### config.mk
export PLATFORM = asap7
export DESIGN_NAME = dm_arbiter
export DESIGN_NICKNAME = d
export VERILOG_FILES = /design/src/rtl/dm_arb_pkg.sv /design/src/rtl/rr_arbiter2.sv /design/src/rtl/dm_arbiter.sv
export SDC_FILE = /design/constraint.sdc
export NUM_CORES = 1
export LEC_CHECK = 0
export BUFFER_PORTS_ARGS = -buffer_cell BUFx2_ASAP7_75t_R
export CORE_UTILIZATION = 40
export CORNER = BC
export CTS_CLUSTER_DIAMETER = 10
export CTS_CLUSTER_SIZE = 8
export DETAILED_ROUTE_END_ITERATION = 12
export MAX_ROUTING_LAYER = M5
export PLACE_DENSITY = 0.74
export SLEW_MARGIN = 20
export SYNTH_ARGS = -nofsm -noshare
export SYNTH_HDL_FRONTEND = slang
export SYNTH_SLANG_ARGS = --single-unit
export TNS_END_PERCENT = 5
### constraint.sdc
# times in ps, capacitances in fF
create_clock -name clk -period 360 [get_ports clk]
set_input_delay 36 -clock clk [delete_from_list [all_inputs] [get_ports clk]]
set_output_delay 36 -clock clk [all_outputs]
set_load 3 [all_outputs]
### src/rtl/dm_arb_pkg.sv
`default_nettype none
// ============================================================================
// Module   : dm_arb_pkg
// Brief    : Shared state encoding, requester ids and defaults for dm_arbiter.
// Revision : 1.0
// ============================================================================
package dm_arb_pkg;

    localparam int   c_WAIT_DEFAULT = 1;
    localparam int   c_CNT_W        = 4;

    localparam logic c_ID_CPU = 1'b0;
    localparam logic c_ID_DMA = 1'b1;

    typedef enum logic [1:0] {
        ST_IDLE   = 2'd0,
        ST_WAIT   = 2'd1,
        ST_ACCESS = 2'd2,
        ST_RESP   = 2'd3
    } state_t;

    function automatic logic is_aligned(input logic [1:0] addr_lsb);
        return addr_lsb == 2'b00;
    endfunction

endpackage
`default_nettype wire

### src/rtl/rr_arbiter2.sv
`default_nettype none
// ============================================================================
// Module   : rr_arbiter2
// Brief    : Two-way round-robin grant selection (combinational, one-hot).
// Revision : 1.0
// ============================================================================
module rr_arbiter2 (
    input  logic [1:0] req,
    input  logic [1:0] last_gnt,
    output logic [1:0] grant
);

    // last_gnt is the one-hot grant of the previous winner; 2'b00 after reset
    // so requester 0 wins the first tie.
    always_comb begin
        grant = 2'b00;
        case (req)
            2'b01:   grant = 2'b01;
            2'b10:   grant = 2'b10;
            2'b11:   grant = (last_gnt == 2'b01) ? 2'b10 : 2'b01;
            default: grant = 2'b00;
        endcase
    end

endmodule
`default_nettype wire

### src/rtl/dm_arbiter.sv
`default_nettype none
// ============================================================================
// Module   : dm_arbiter
// Brief    : CPU/DMA data-memory arbiter with wait states and alignment check.
// Revision : 1.0
// ============================================================================
module dm_arbiter
    import dm_arb_pkg::*;
#(
    parameter int WAIT = c_WAIT_DEFAULT
) (
    input  logic        clk,
    input  logic        reset,
    input  logic        req0,
    input  logic        req1,
    input  logic        we0,
    input  logic        we1,
    input  logic [31:0] addr0,
    input  logic [31:0] addr1,
    input  logic [31:0] wdata0,
    input  logic [31:0] wdata1,
    input  logic [31:0] pc0,
    input  logic [31:0] pc1,
    output logic        gnt0,
    output logic        gnt1,
    output logic        done0,
    output logic        done1,
    output logic [31:0] rdata0,
    output logic [31:0] rdata1,
    output logic        err0,
    output logic        err1,
    output logic [31:0] mem_a,
    output logic [31:0] mem_wd,
    output logic        mem_we,
    output logic [31:0] mem_pc,
    input  logic [31:0] mem_rd
);

    localparam logic [c_CNT_W-1:0] c_WAIT_LOAD = (WAIT > 0) ? c_CNT_W'(WAIT - 1) : '0;

    state_t             r_state;
    state_t             w_next_state;
    logic [c_CNT_W-1:0] r_cnt;
    logic               r_we;
    logic               r_id;
    logic [31:0]        r_addr;
    logic [31:0]        r_wdata;
    logic [31:0]        r_pc;
    logic [31:0]        r_rdata;
    logic               r_err;
    logic [1:0]         r_last_gnt;
    logic [1:0]         w_grant;
    logic               w_accept;
    logic               w_aligned;

    rr_arbiter2 u_rr (
        .req      ({req1, req0}),
        .last_gnt (r_last_gnt),
        .grant    (w_grant)
    );

    assign w_accept  = (r_state == ST_IDLE) && (w_grant != 2'b00);
    assign w_aligned = is_aligned(r_addr[1:0]);

    assign mem_a  = r_addr;
    assign mem_wd = r_wdata;
    assign mem_pc = r_pc;

    always_ff @(posedge clk or posedge reset) begin
        if (reset) begin
            r_state    <= ST_IDLE;
            r_cnt      <= '0;
            r_we       <= 1'b0;
            r_id       <= c_ID_CPU;
            r_addr     <= '0;
            r_wdata    <= '0;
            r_pc       <= '0;
            r_rdata    <= '0;
            r_err      <= 1'b0;
            r_last_gnt <= 2'b00;
        end else begin
            r_state <= w_next_state;
            case (r_state)
                ST_IDLE: begin
                    if (w_accept) begin
                        r_id       <= w_grant[1] ? c_ID_DMA : c_ID_CPU;
                        r_we       <= w_grant[1] ? we1    : we0;
                        r_addr     <= w_grant[1] ? addr1  : addr0;
                        r_wdata    <= w_grant[1] ? wdata1 : wdata0;
                        r_pc       <= w_grant[1] ? pc1    : pc0;
                        r_cnt      <= c_WAIT_LOAD;
                        r_last_gnt <= w_grant;
                    end
                end
                ST_WAIT: begin
                    if (r_cnt != '0) begin
                        r_cnt <= r_cnt - 1'b1;
                    end
                end
                ST_ACCESS: begin
                    // Stores and misaligned accesses return zero data.
                    r_rdata <= (!r_we && w_aligned) ? mem_rd : '0;
                    r_err   <= !w_aligned;
                end
                default: ;
            endcase
        end
    end

    always_comb begin
        w_next_state = r_state;
        gnt0         = 1'b0;
        gnt1         = 1'b0;
        mem_we       = 1'b0;
        done0        = 1'b0;
        done1        = 1'b0;
        rdata0       = '0;
        rdata1       = '0;
        err0         = 1'b0;
        err1         = 1'b0;
        case (r_state)
            ST_IDLE: begin
                gnt0 = w_grant[0];
                gnt1 = w_grant[1];
                if (w_accept) begin
                    w_next_state = (WAIT > 0) ? ST_WAIT : ST_ACCESS;
                end
            end
            ST_WAIT: begin
                if (r_cnt == '0) begin
                    w_next_state = ST_ACCESS;
                end
            end
            ST_ACCESS: begin
                mem_we       = r_we && w_aligned;
                w_next_state = ST_RESP;
            end
            ST_RESP: begin
                if (r_id == c_ID_DMA) begin
                    done1  = 1'b1;
                    rdata1 = r_rdata;
                    err1   = r_err;
                end else begin
                    done0  = 1'b1;
                    rdata0 = r_rdata;
                    err0   = r_err;
                end
                w_next_state = ST_IDLE;
            end
            default: w_next_state = ST_IDLE;
        endcase
    end

endmodule
`default_nettype wire

-- Word-level counts from Yosys, hierarchy flattened
Index checks and enable logic that the tools add are counted.
- reduce and logical (&&, ||, !) cells: 14
- bitwise operators: 0
- magnitude comparators: 0
- add/subtract/negate cells: 1
- equality and inequality tests: 10
- mux-type cells: 29
- multipliers: 0
- shifts and indexed selects: 0
- div/mod/pow operators: 0
- operators by type and width (cell ; count):
    two-way mux 32 bit ; 8
    two-way mux 1 bit ; 13
    equality test 2 bit, second input constant ; 4
    two-way mux 4 bit ; 2
    one-hot mux 2 bit (4 select lines) ; 1
    one-hot mux 4 bit (2 select lines) ; 1
    equality test 2 x 1 -> 1 bit, second input constant ; 3
    two-way mux 2 bit ; 3
    inequality test 2 bit, second input constant ; 3
    one-hot mux 2 bit (3 select lines) ; 1
    logical NOT 2 bit ; 2
    logical NOT 4 bit ; 1
    AND reduction 2 bit ; 2
    nonzero test 2 bit ; 2
    nonzero test 4 bit ; 1
    subtractor 4 x 1 -> 4 bit, second input constant ; 1
    logical AND 1 bit ; 3
    AND reduction 3 bit ; 1
    logical NOT 1 bit ; 2
- bits in writable memories: 0
- latch bits: 0
- output and inout port bits: 167
- memories: 0
- flip-flop bits (word level): 139
- word-level logic and storage cells: 64
- ROM bits: 0

-- Logic depth before layout (Yosys ltp)
Gate-level depths: netlist of the first run.
- word-level depth: 7
- mapped depth: 8
- depth with buffers taken out: 4

-- Modules after synthesis
Synthesis of the first run repeated with hierarchy kept, for this count alone.
- cells, all modules: 867
- area, all modules: 113.403 µm²
- modules (own cells, without submodules) (module ; instances ; area each (µm²) ; cells each ; sequential area each (µm²)):
    dm_arbiter ; 1 ; 112.864 ; 861 ; 52.313
    rr_arbiter2 ; 1 ; 0.539 ; 6 ; 0.000

-- Worst setup path after synthesis of the first run
No wires, ideal clock.
- path type: register to output
- from: register r_state[1]
- to: output port mem_we
- cell stages (with the launch flop): 5
- path slack: 176.8 ps
- required time: 324.0 ps
- data arrival time: 147.2 ps
- path through: DFFASRHQNx1 -> INVx1 -> AND4x1 -> BUFx2 -> AND2x2
- word-level cells in the longest chain between the ends: 2
- ends and longest elaborated chain (item ; line ; source):
    from (decl) ; dm_arbiter.sv:41 ; state_t r_state;
    from (signal assigned) ; dm_arbiter.sv:82 ; r_state <= w_next_state;
    equality test 2 bit ; dm_arbiter.sv:121 ; case (r_state)
    two-way mux 1 bit ; dm_arbiter.sv:121 ;
    to (decl) ; dm_arbiter.sv:34 ; output logic mem_we,
Every way passes these cells.

-- Worst setup path after layout of the first run
- from: register r_state[0]
- to: output port rdata1[2]
- word-level cells in the longest chain between the ends: 2
- ends and longest elaborated chain (item ; line ; source):
    equality test 2 bit ; dm_arbiter.sv:121 ;
    two-way mux 32 bit ; dm_arbiter.sv:121 ;
    to (decl) ; dm_arbiter.sv:29 ; output logic [31:0] rdata1,
Every way passes these cells.

==> results of run 1 <==
## through the flow
step           hold WS, ps  setup WS, ps  cells  cell area, µm²
4_1_cts            0.00737          82.8   1710             174
6_report             -2.48          81.9   1723             175
5_1_grt             0.0199          73.8   1723             175
3_5_place_dp          44.8           116   1475             154
3_3_place_gp          45.4           119   1475             154
2_1_floorplan         41.4          66.5   1017             127
## cell type report
cell class	instances	area, µm²
timing repair buffer	631	46.7
tap	126	3.67
sequential	138	52.3
fill	1415	119
clock buffer	21	4.14
clock inverter	11	1.01
tie	138	6.04
multi-input combinational	421	50.9
inverter	237	10.4
## what timing repair did
item	in CTS	in global routing
endpoints found under the hold margin	129	13
hold buffers	203	13
setup buffers	0	0
## power by group
part	total, mW	switching [mW]	internal [mW]
Sequential	1.12	0.211	0.913
Clock	0.604	0.263	0.341
Combinational	1.55	0.947	0.607
## critical path, cell delays in order (launching register included)
cell and delay (ps):
DFFASRHQNx1_ASAP7_75t_R 61, OR3x1_ASAP7_75t_R 26, BUFx3_ASAP7_75t_R 36, NOR2x1_ASAP7_75t_R 19
BUFx2_ASAP7_75t_R 21
## placed cells by master, fill, tap and decap left out, types with 3 or more instances in the layout
cell type / Yosys / layout
BUFx6f_ASAP7_75t_R: 3 / 7
INVx3_ASAP7_75t_R: 0 / 3
BUFx12_ASAP7_75t_R: 0 / 3
AOI21x1_ASAP7_75t_R: 3 / 3
AOI221x1_ASAP7_75t_R: 97 / 97
OAI21x1_ASAP7_75t_R: 3 / 3
BUFx10_ASAP7_75t_R: 0 / 16
TIEHIx1_ASAP7_75t_R: 1 / 138
AO32x1_ASAP7_75t_R: 33 / 33
INVx1_ASAP7_75t_R: 236 / 235
AO21x1_ASAP7_75t_R: 5 / 5
DFFASRHQNx1_ASAP7_75t_R: 138 / 138
NOR2x1_ASAP7_75t_R: 164 / 164
INVx4_ASAP7_75t_R: 0 / 4
OR3x1_ASAP7_75t_R: 5 / 5
AND4x1_ASAP7_75t_R: 98 / 98
AND3x1_ASAP7_75t_R: 4 / 4
BUFx2_ASAP7_75t_R: 69 / 613
INVx5_ASAP7_75t_R: 0 / 5
BUFx3_ASAP7_75t_R: 7 / 12
## worst paths after layout
path	startpoint	end	slack [ps]	cells after the start
setup / recovery	r_state[0]	rdata1[2]	82	4
hold / removal	reset	mem_pc[6]	-2	2
setup reg to reg	r_state[0]	mem_a[17]	100	5
hold reg to reg	mem_wd[24]	mem_wd[24]	46	1
max in group asynchronous	reset	mem_wd[17]	245	3
min in group clk	addr0[28]	mem_a[28]	2	4
## sequential cells by signal (all words and copies together), names as in the netlist, 2 cells and up
register,cells
r_cnt,4
mem_pc,32
mem_a,32
r_state,2
mem_wd,32
r_rdata,32
## per-layer routing
| metal | part of all wire | wire length (µm) | up-vias | track usage |
|---|---|---|---|---|
| M6 | 0 | 0 | 0 | - |
| M5 | 0.056 | 203 | 0 | 0.0404 |
| M4 | 0.16 | 567 | 196 | 0.0569 |
| M2 | 0.33 | 1190 | 5942 | 0.249 |
| M7 | 0 | 0 | - | - |
| M1 | - | - | 4210 | - |
| M3 | 0.46 | 1670 | 1014 | 0.221 |
## logic make-up after synthesis
kind of cell,Yosys count
simple gates,277
buf+inv,320
other cells,1
compound gates,144
flops,138
==> impl_results.md, run 1 <==
- Vias: 11400
- Post-synthesis sequential area ratio: 0.434
- Post-detailed-route DRC marker count: 0
- Post-Synthesis Cells: 880
- Die area: 375 µm²
- Violations in the final reports: negative hold slack
- Largest fanout of any net on the critical path: 34
- Final RePlAce weighted congestion: 0.621
- Finish-stage setup viols: 0
- Synth Cell Area: 121 µm²
- Cell accounting for the most synthesized area: DFFASRHQNx1_ASAP7_75t_R
- Inserted Diodes: 0
- Largest net degree at the start of global routing: 99
- Status: finished with violations
- Most instantiated flip-flop cell in the synthesis netlist: DFFASRHQNx1_ASAP7_75t_R
- RSZ-0062 raised after global routing: no
- Core region area: 294 µm²
- Leakage power total: 77.5 nW
- Global-route wire length before repair: 5.48 mm
- Xor/xnor cell area share of the yosys netlist: 0
- H-Tree Level Count: 4
- Number of DRC markers after the initial detailed-route iteration: 289
- # rows: 63
- Post-synthesis async set-or-reset flop share: 1.00
- I/O pins: 397
- Initial cell density of the core: 0.410
- Clock tree from TritonCTS: done
- Horizontal die dimension: 19.4 µm
- Insertion delay of the later-clocked pin in the worst-skew pair: 62 ps
- Number of global-route vias before repair: 10800
- Compound-Gate Fraction of Synth Area: 0.208
- Detailed placement HPWL: 2.48 mm
- Clock-pin slew on the worst setup and hold paths: 15 ps
- Clock tree buffer depth: 2
- Worst setup path category: reg2out
- Final antenna-violating net count: 0
- Required arrival time at the worst endpoint: 324 ps
- Setup TNS: 0 ps
- Library cell with the highest instance count after synthesis: INVx1_ASAP7_75t_R
- Max-slew violation total from the final report: 0
- Adder-cell share of the synthesized area: 0
- Synth cell types: 24
- Final hold slack: -2.48 ps
- Highest achievable clock rate: 3600 MHz
- Average wire per cell in the routed design: 2.11 µm
- Die boundary height: 19.4 µm
- Flip-flop and latch count after synthesis: 138
- TritonCTS buffer count: 17
- Power Density: 18700 mW/mm²
- Master cell of the clock root buffer: BUFx4_ASAP7_75t_R
- Worst Hold Class: in2async
- TritonCTS sink count: 138
- Period Utilization, post-route: 0.772
- Synthesized area per cell: 0.137 µm²
- Via density per instance: 6.59
- Number of nets in the layout: 1814
- WP data arrival: 242 ps
- Cts repair resizes: 0
- Pre-Repair DR Iteration Count: 4
- Fraction of post-synthesis cell area in the top cell type by area: 0.434
- Total power of the final layout: 3.28 mW
- Largest clock skew in the final design: 3.29 ps
- Min Tclk post-route: 278 ps
- Final hold viol count: 2
- Total of buffers placed on input and output ports: 396
- Largest cells by area after synthesis: DFFASRHQNx1_ASAP7_75t_R, AOI221x1_ASAP7_75t_R, NOR2x1_ASAP7_75t_R
- Main combinational cell family by area after synthesis: simple AND/OR/NAND/NOR gates
- Layout-stage area growth over the synthesis result: 45.3%
- Synthesized-area fraction occupied by and/or/nand/nor cells: 0.213
- Worst max-slew margin expressed relative to the limit: 0.212
- Total congestion overflow after global routing: 0
- Sum of routed wire length over all layers: 3.64 mm
- VDD IR max: 7.82 mV
- Slew at the pin with the worst max-slew slack: 252 ps
- Leading post-synthesis cells by instance count: INVx1_ASAP7_75t_R, NOR2x1_ASAP7_75t_R, DFFASRHQNx1_ASAP7_75t_R, AND4x1_ASAP7_75t_R, AOI221x1_ASAP7_75t_R
- Count of maximum capacitance violations: 0
- CP startpoint kind: flip-flop
- Warnings, synthesis: 1
- Layout Utilization: 0.596
- Share of layout cells above drive strength 1: 0.421
- Endpoint type of the worst setup path: output pin
- GRT Util Overall: 0.150
Note: power is estimated with default switching activity, not from simulation.
==> run 2: changes to the inputs <==
clock period = 270 ps   (was 360 ps; I/O delays follow)
==> run 2 against run 1 <==
Net effect: the run now ends clean; utilization grew 4.3 points; worst hold slack gained 5.6 ps; register-to-register slack lost 59 ps; critical path depth is the same; cell area grew 7.2%; first-iteration DRC count grew 4.2%; sequential share of layout area shrank 2.0 points; critical endpoint is now rdata1[19].
==> impl_results.md, run 2 (synthesized netlist as in run 1, its figures left out) <==
- Status: finished, final reports clean
- Worst max-slew margin expressed relative to the limit: 0.461
- Count of maximum capacitance violations: 0
- TritonCTS sink count: 138
- Via density per instance: 6.44
- # Post-CTS Setup Buffers: 0
- Cell-internal power: 2.81 mW
- Min Tclk post-route: 256 ps
- Crit-path max cell delay: 61 ps
- H-Tree Level Count: 4
- Sequential cell area: 52.3 µm²
- Largest fanout of any net on the critical path: 34
- Most common cell after layout, fill and taps aside: BUFx2_ASAP7_75t_R
- Cts repair resizes: 0
- Total congestion overflow after global routing: 0
- Design area: 188 µm²
- Initial cell density of the core: 0.410
- Power Density: 25700 mW/mm²
- Period Utilization, post-route: 0.948
- # rows: 63
- Layout-stage area growth over the synthesis result: 55.8%
- Die boundary height: 19.4 µm
- Area after detailed placement: 156 µm²
- Worst setup path category: reg2out
- Global-route wire length before repair: 5.88 mm
- CP startpoint kind: flip-flop
- Post-detailed-route DRC marker count: 0
- Largest clock skew in the final design: 3.50 ps
- WP data arrival: 229 ps
- RSZ-0062 raised after global routing: no
- Pre-Repair DR Iteration Count: 4
- Detailed placement HPWL: 2.63 mm
- Vias: 12100
- Clock tree buffer depth: 2
- GRT Util Overall: 0.163
- Core region area: 294 µm²
- Comb pwr share: 0.523
- Final hold viol count: 0
- Net Sw Frac: 0.417
- Horizontal die dimension: 19.4 µm
- Max-slew violation total from the final report: 0
- Number of global-route vias before repair: 11400
- Average wire per cell in the routed design: 2.09 µm
- Clock tree from TritonCTS: done
- Endpoint type of the worst setup path: output pin
- Clock-pin slew on the worst setup and hold paths: 14 ps
- Proportion of power drawn by the clock network: 0.165
- Slew at the pin with the worst max-slew slack: 173 ps
- Largest net degree at the start of global routing: 71
- Highest achievable clock rate: 3910 MHz
- Setup TNS: 0 ps
- Area of the multi-input gates: 50.9 µm²
- Master cell of the clock root buffer: BUFx4_ASAP7_75t_R
- TritonCTS buffer count: 17
- CTS Hold Buffers Added: 307
- NetSw: 2.01 mW
- Number of DRC markers after the initial detailed-route iteration: 301
- Required arrival time at the worst endpoint: 243 ps
- Finish-stage setup viols: 0
- Share of layout cells above drive strength 1: 0.475
- Leakage power total: 86.9 nW
- Total of buffers placed on input and output ports: 396
- Worst Hold Class: in2async
- Crit-path slowest cell: DFFASRHQNx1_ASAP7_75t_R
- Final antenna-violating net count: 0
- I/O pins: 397
- Insertion delay of the later-clocked pin in the worst-skew pair: 62 ps
- Seq pwr share: 0.312
- Cell-by-cell listing of the critical path: OR3x1 > BUFx6f > NOR2x1 > BUFx2
- VDD IR max: 9.23 mV
- Sum of routed wire length over all layers: 3.95 mm
- Most frequent cells in the layout: BUFx2_ASAP7_75t_R, INVx1_ASAP7_75t_R, NOR2x1_ASAP7_75t_R
- Die area: 375 µm²
- Final RePlAce weighted congestion: 0.651
- Total of fill cells in the finished design: 1367
- Number of nets in the layout: 1980
- Inserted Diodes: 0
run 2: cell count changes in the layout (fill, tap and decap cells not counted), sizes merged:
cell  previous run  this run
BUF            652       818
INV            248       246
run 2: layout make-up:
| class | instances | area share |
|---|---|---|
| clock buffers | 21 | 0.0226 |
| clock inverters | 9 | 0.00404 |
| inverters | 237 | 0.0554 |
| multi-input cells | 421 | 0.271 |
| flip-flops and latches | 138 | 0.279 |
| well taps | 126 | 0.0196 |
| tie cells | 138 | 0.0321 |
| repair buffers | 797 | 0.317 |
run 2: final timing paths:
path,slack [ps],from,end,cells past startpoint
min in group clk,4,mem_rd[12],r_rdata[12],4
worst max register to register,41,r_id,mem_a[28],6
max in group asynchronous,175,reset,r_rdata[22],5
worst max-delay path,14,r_state[0],rdata1[19],4
worst min register to register,47,r_err,r_err,1
worst min-delay path,3,reset,mem_pc[14],4
run 2: per-stage QoR:
| step | hold WS, ps | instances | util | total power [mW] | setup slack, ps |
|---|---|---|---|---|---|
| after detailed placement | 44.3 | 1493 | 0.532 | 3.54 | 65.7 |
| final | 3.17 | 1887 | 0.639 | 4.82 | 14.0 |
| after global routing | 0.0112 | 1887 | 0.639 | 4.97 | 8.61 |
| after CTS | -19.4 | 1830 | 0.625 | 4.71 | 10.7 |
| after global placement | 44.2 | 1493 | 0.532 | 3.52 | 69.8 |
| after floorplan | 32.4 | 1017 | - | 3.02 | 95.8 |
run 2: layer usage:
layer | global-route usage | vias up | wire length, µm
M1 | - | 4540 | -
M2 | 0.259 | 6274 | 1220
M3 | 0.250 | 1123 | 1880
M4 | 0.0574 | 208 | 618
M5 | 0.0471 | 0 | 222
M6 | - | 0 | 0
M7 | - | - | 0
run 2: worst max-delay path: cells and delay by family (launching register included):
family	cells	cell delay [ps]
simple gates	2	43
buf+inv	2	41
flops	1	61
run 2: power groups by stage:
stage | sequential (mW) | clock, mW | combinational (mW)
after floorplan | 1.46 | 0 | 1.56
after global placement | 1.51 | 0 | 2.01
after detailed placement | 1.50 | 0 | 2.04
after CTS | 1.50 | 0.801 | 2.42
after global routing | 1.52 | 0.828 | 2.63
final | 1.50 | 0.795 | 2.52
==> run 3: changes to the inputs <==
clock period = 250 ps   (was 270 ps; I/O delays follow)
==> run 3 against run 2 <==
Net effect: routed wire length down 0.46%; cell area rose by 1.7%; worst setup slack got worse by 8.7 ps; clock power grew 11%; worst hold slack got worse by 0.34 ps; first-iteration DRC count down 0.33%; critical path type is now reg2reg; largest power group unchanged; highest routed layer unchanged.
==> impl_results.md, run 3 (synthesized netlist as in run 1, its figures left out) <==
- Status: finished, final reports clean
- Post-detailed-route DRC marker count: 0
- Clock tree from TritonCTS: done
- Count of maximum capacitance violations: 0
- Register-to-register setup slack: 5 ps
- Layout Utilization: 0.650
- Pre-Repair DR Iteration Count: 4
- Power Density: 27800 mW/mm²
- Average wire per cell in the routed design: 2.05 µm
- Layout-stage area growth over the synthesis result: 58.5%
- Worst Hold Class: in2reg
- TritonCTS buffer count: 17
- Total power of the final layout: 5.30 mW
- I/O pins: 397
- Final antenna-violating net count: 0
- Largest fanout of any net on the critical path: 24
- Largest clock skew in the final design: 3.79 ps
- Post-Place Worst Slack: 34.7 ps
- # rows: 63
- Setup TNS: 0 ps
- Cell-by-cell listing of the critical path: BUFx3 > BUFx3 > AND2x4 > OA21x2 > BUFx4f > AND4x1 > AOI221x1 > BUFx2
- Fin worst setup slack: 5.34 ps
- GRT Util Overall: 0.160
- Detailed placement HPWL: 2.56 mm
- Period Utilization, post-route: 0.979
- R2R cell count: 8
- Number of DRC markers after the initial detailed-route iteration: 300
- Endpoint type of the worst setup path: flip-flop
- Vias: 12300
- Worst setup path startpoint: r_state[0]
- Via density per instance: 6.40
- Required arrival time at the worst endpoint: 306 ps
- Slew at the pin with the worst max-slew slack: 136 ps
- Die area: 375 µm²
- TritonCTS sink count: 138
- Share of layout cells above drive strength 1: 0.485
- CP startpoint kind: flip-flop
- Total of buffers placed on input and output ports: 396
- Leakage power total: 90.0 nW
- RSZ-0062 raised after global routing: no
- Finish-stage setup viols: 0
- Max-slew violation total from the final report: 0
- Crit path to: mem_wd[4]
- Sum of routed wire length over all layers: 3.93 mm
- Most common cell after layout, fill and taps aside: BUFx2_ASAP7_75t_R
- Initial cell density of the core: 0.410
- Worst setup path category: reg2reg
- Highest achievable clock rate: 4090 MHz
- Global-route wire length before repair: 5.81 mm
- Crit-path slowest cell: DFFASRHQNx1_ASAP7_75t_R
- Insertion delay of the later-clocked pin in the worst-skew pair: 62 ps
- Reg-to-reg endpoint: mem_wd[4]
- Number of global-route vias before repair: 11500
- Inserted Diodes: 0
- Final hold viol count: 0
- Largest net degree at the start of global routing: 70
- WP data arrival: 301 ps
- Min Tclk post-route: 245 ps
- Worst max-slew margin expressed relative to the limit: 0.574
- FF-to-FF Start: r_state[0]
- Cell occurring most often along the worst timing path: BUFx3_ASAP7_75t_R
- Die boundary height: 19.4 µm
- Core region area: 294 µm²
- Number of nets in the layout: 2009
- Final RePlAce weighted congestion: 0.638
- Clock tree buffer depth: 2
- Horizontal die dimension: 19.4 µm
- Clock-pin slew on the worst setup and hold paths: 14 ps
- Crit-path max cell delay: 43 ps
- Total congestion overflow after global routing: 0
- Most frequent cells in the layout: BUFx2_ASAP7_75t_R, INVx1_ASAP7_75t_R, NOR2x1_ASAP7_75t_R
- VDD IR max: 11.0 mV
- Master cell of the clock root buffer: BUFx4_ASAP7_75t_R
- H-Tree Level Count: 4
## run 3: cell types whose count changed in the layout (fill, tap and decap cells not counted), moves of 2 or more
cell and change:
BUFx24_ASAP7_75t_R +2, BUFx3_ASAP7_75t_R +2, INVx5_ASAP7_75t_R +4, INVx3_ASAP7_75t_R -2, INVx4_ASAP7_75t_R -2, BUFx2_ASAP7_75t_R +29, BUFx6f_ASAP7_75t_R -7
## run 3: cell type report
cell class / count / area, µm²
Fill cell: 1366 / 103
Timing Repair Buffer: 826 / 62.4
Sequential cell: 138 / 52.3
Multi-Input combinational cell: 421 / 50.9
Inverter: 237 / 10.4
Tie cell: 138 / 6.04
Clock buffer: 21 / 4.24
Tap cell: 126 / 3.67
Clock inverter: 10 / 1.17
## run 3: how the worst min path moves through the flow
stage                           from           to  slack, ps  depth (start not counted)
after floorplan           mem_rd[10]  r_rdata[10]         30                          1
after global placement         reset    mem_pc[5]         42                          2
after detailed placement  mem_rd[28]  r_rdata[28]         42                          2
after CTS                     pc0[0]    mem_pc[0]        -21                          3
after global routing      mem_rd[11]  r_rdata[11]        0.2                          4
final                     mem_rd[13]  r_rdata[13]          3                          4
## run 3: per-layer routing
layer | global-route usage | part of all wire | vias to the layer above | wire length, µm
M6 | - | 0 | 0 | 0
M7 | - | 0 | - | 0
M4 | 0.0578 | 0.15 | 182 | 589
M2 | 0.259 | 0.32 | 6412 | 1250
M3 | 0.245 | 0.48 | 1068 | 1890
M5 | 0.0407 | 0.049 | 0 | 191
M1 | - | - | 4599 | -
## run 3: report_power, final
part	leakage [nW]	switching, mW	internal (mW)
clock	4.79	0.379	0.503
sequential	16.2	0.312	1.32
combinational	69.1	1.51	1.28
## run 3: metrics by stage
stage          std cells  instance area (µm²)  hold WS, ps
6_report            1917                  191         2.83
3_5_place_dp        1487                  156         42.4
4_1_cts             1828                  184        -21.3
2_1_floorplan       1017                  127         30.4
5_1_grt             1917                  191        0.172
3_3_place_gp        1487                  156         41.9
## run 3: worst max-delay path: cells and delay by family, from the launching register on
family          cells  cell delay, ps
buf+inv             4              83
compound gates      2              51
flops               1              43
simple gates        2              43
## run 3: what timing repair did
| item | 4_1_cts | 5_1_grt |
|---|---|---|
| setup buffers | 3 | 2 |
| cloned | 1 | 0 |
| setup endpoints to repair | 31 | 42 |
| endpoints found under the hold margin | 160 | 35 |
| pin swaps | 1 | 3 |
| hold buffers | 306 | 88 |
| resized for setup | 2 | 2 |
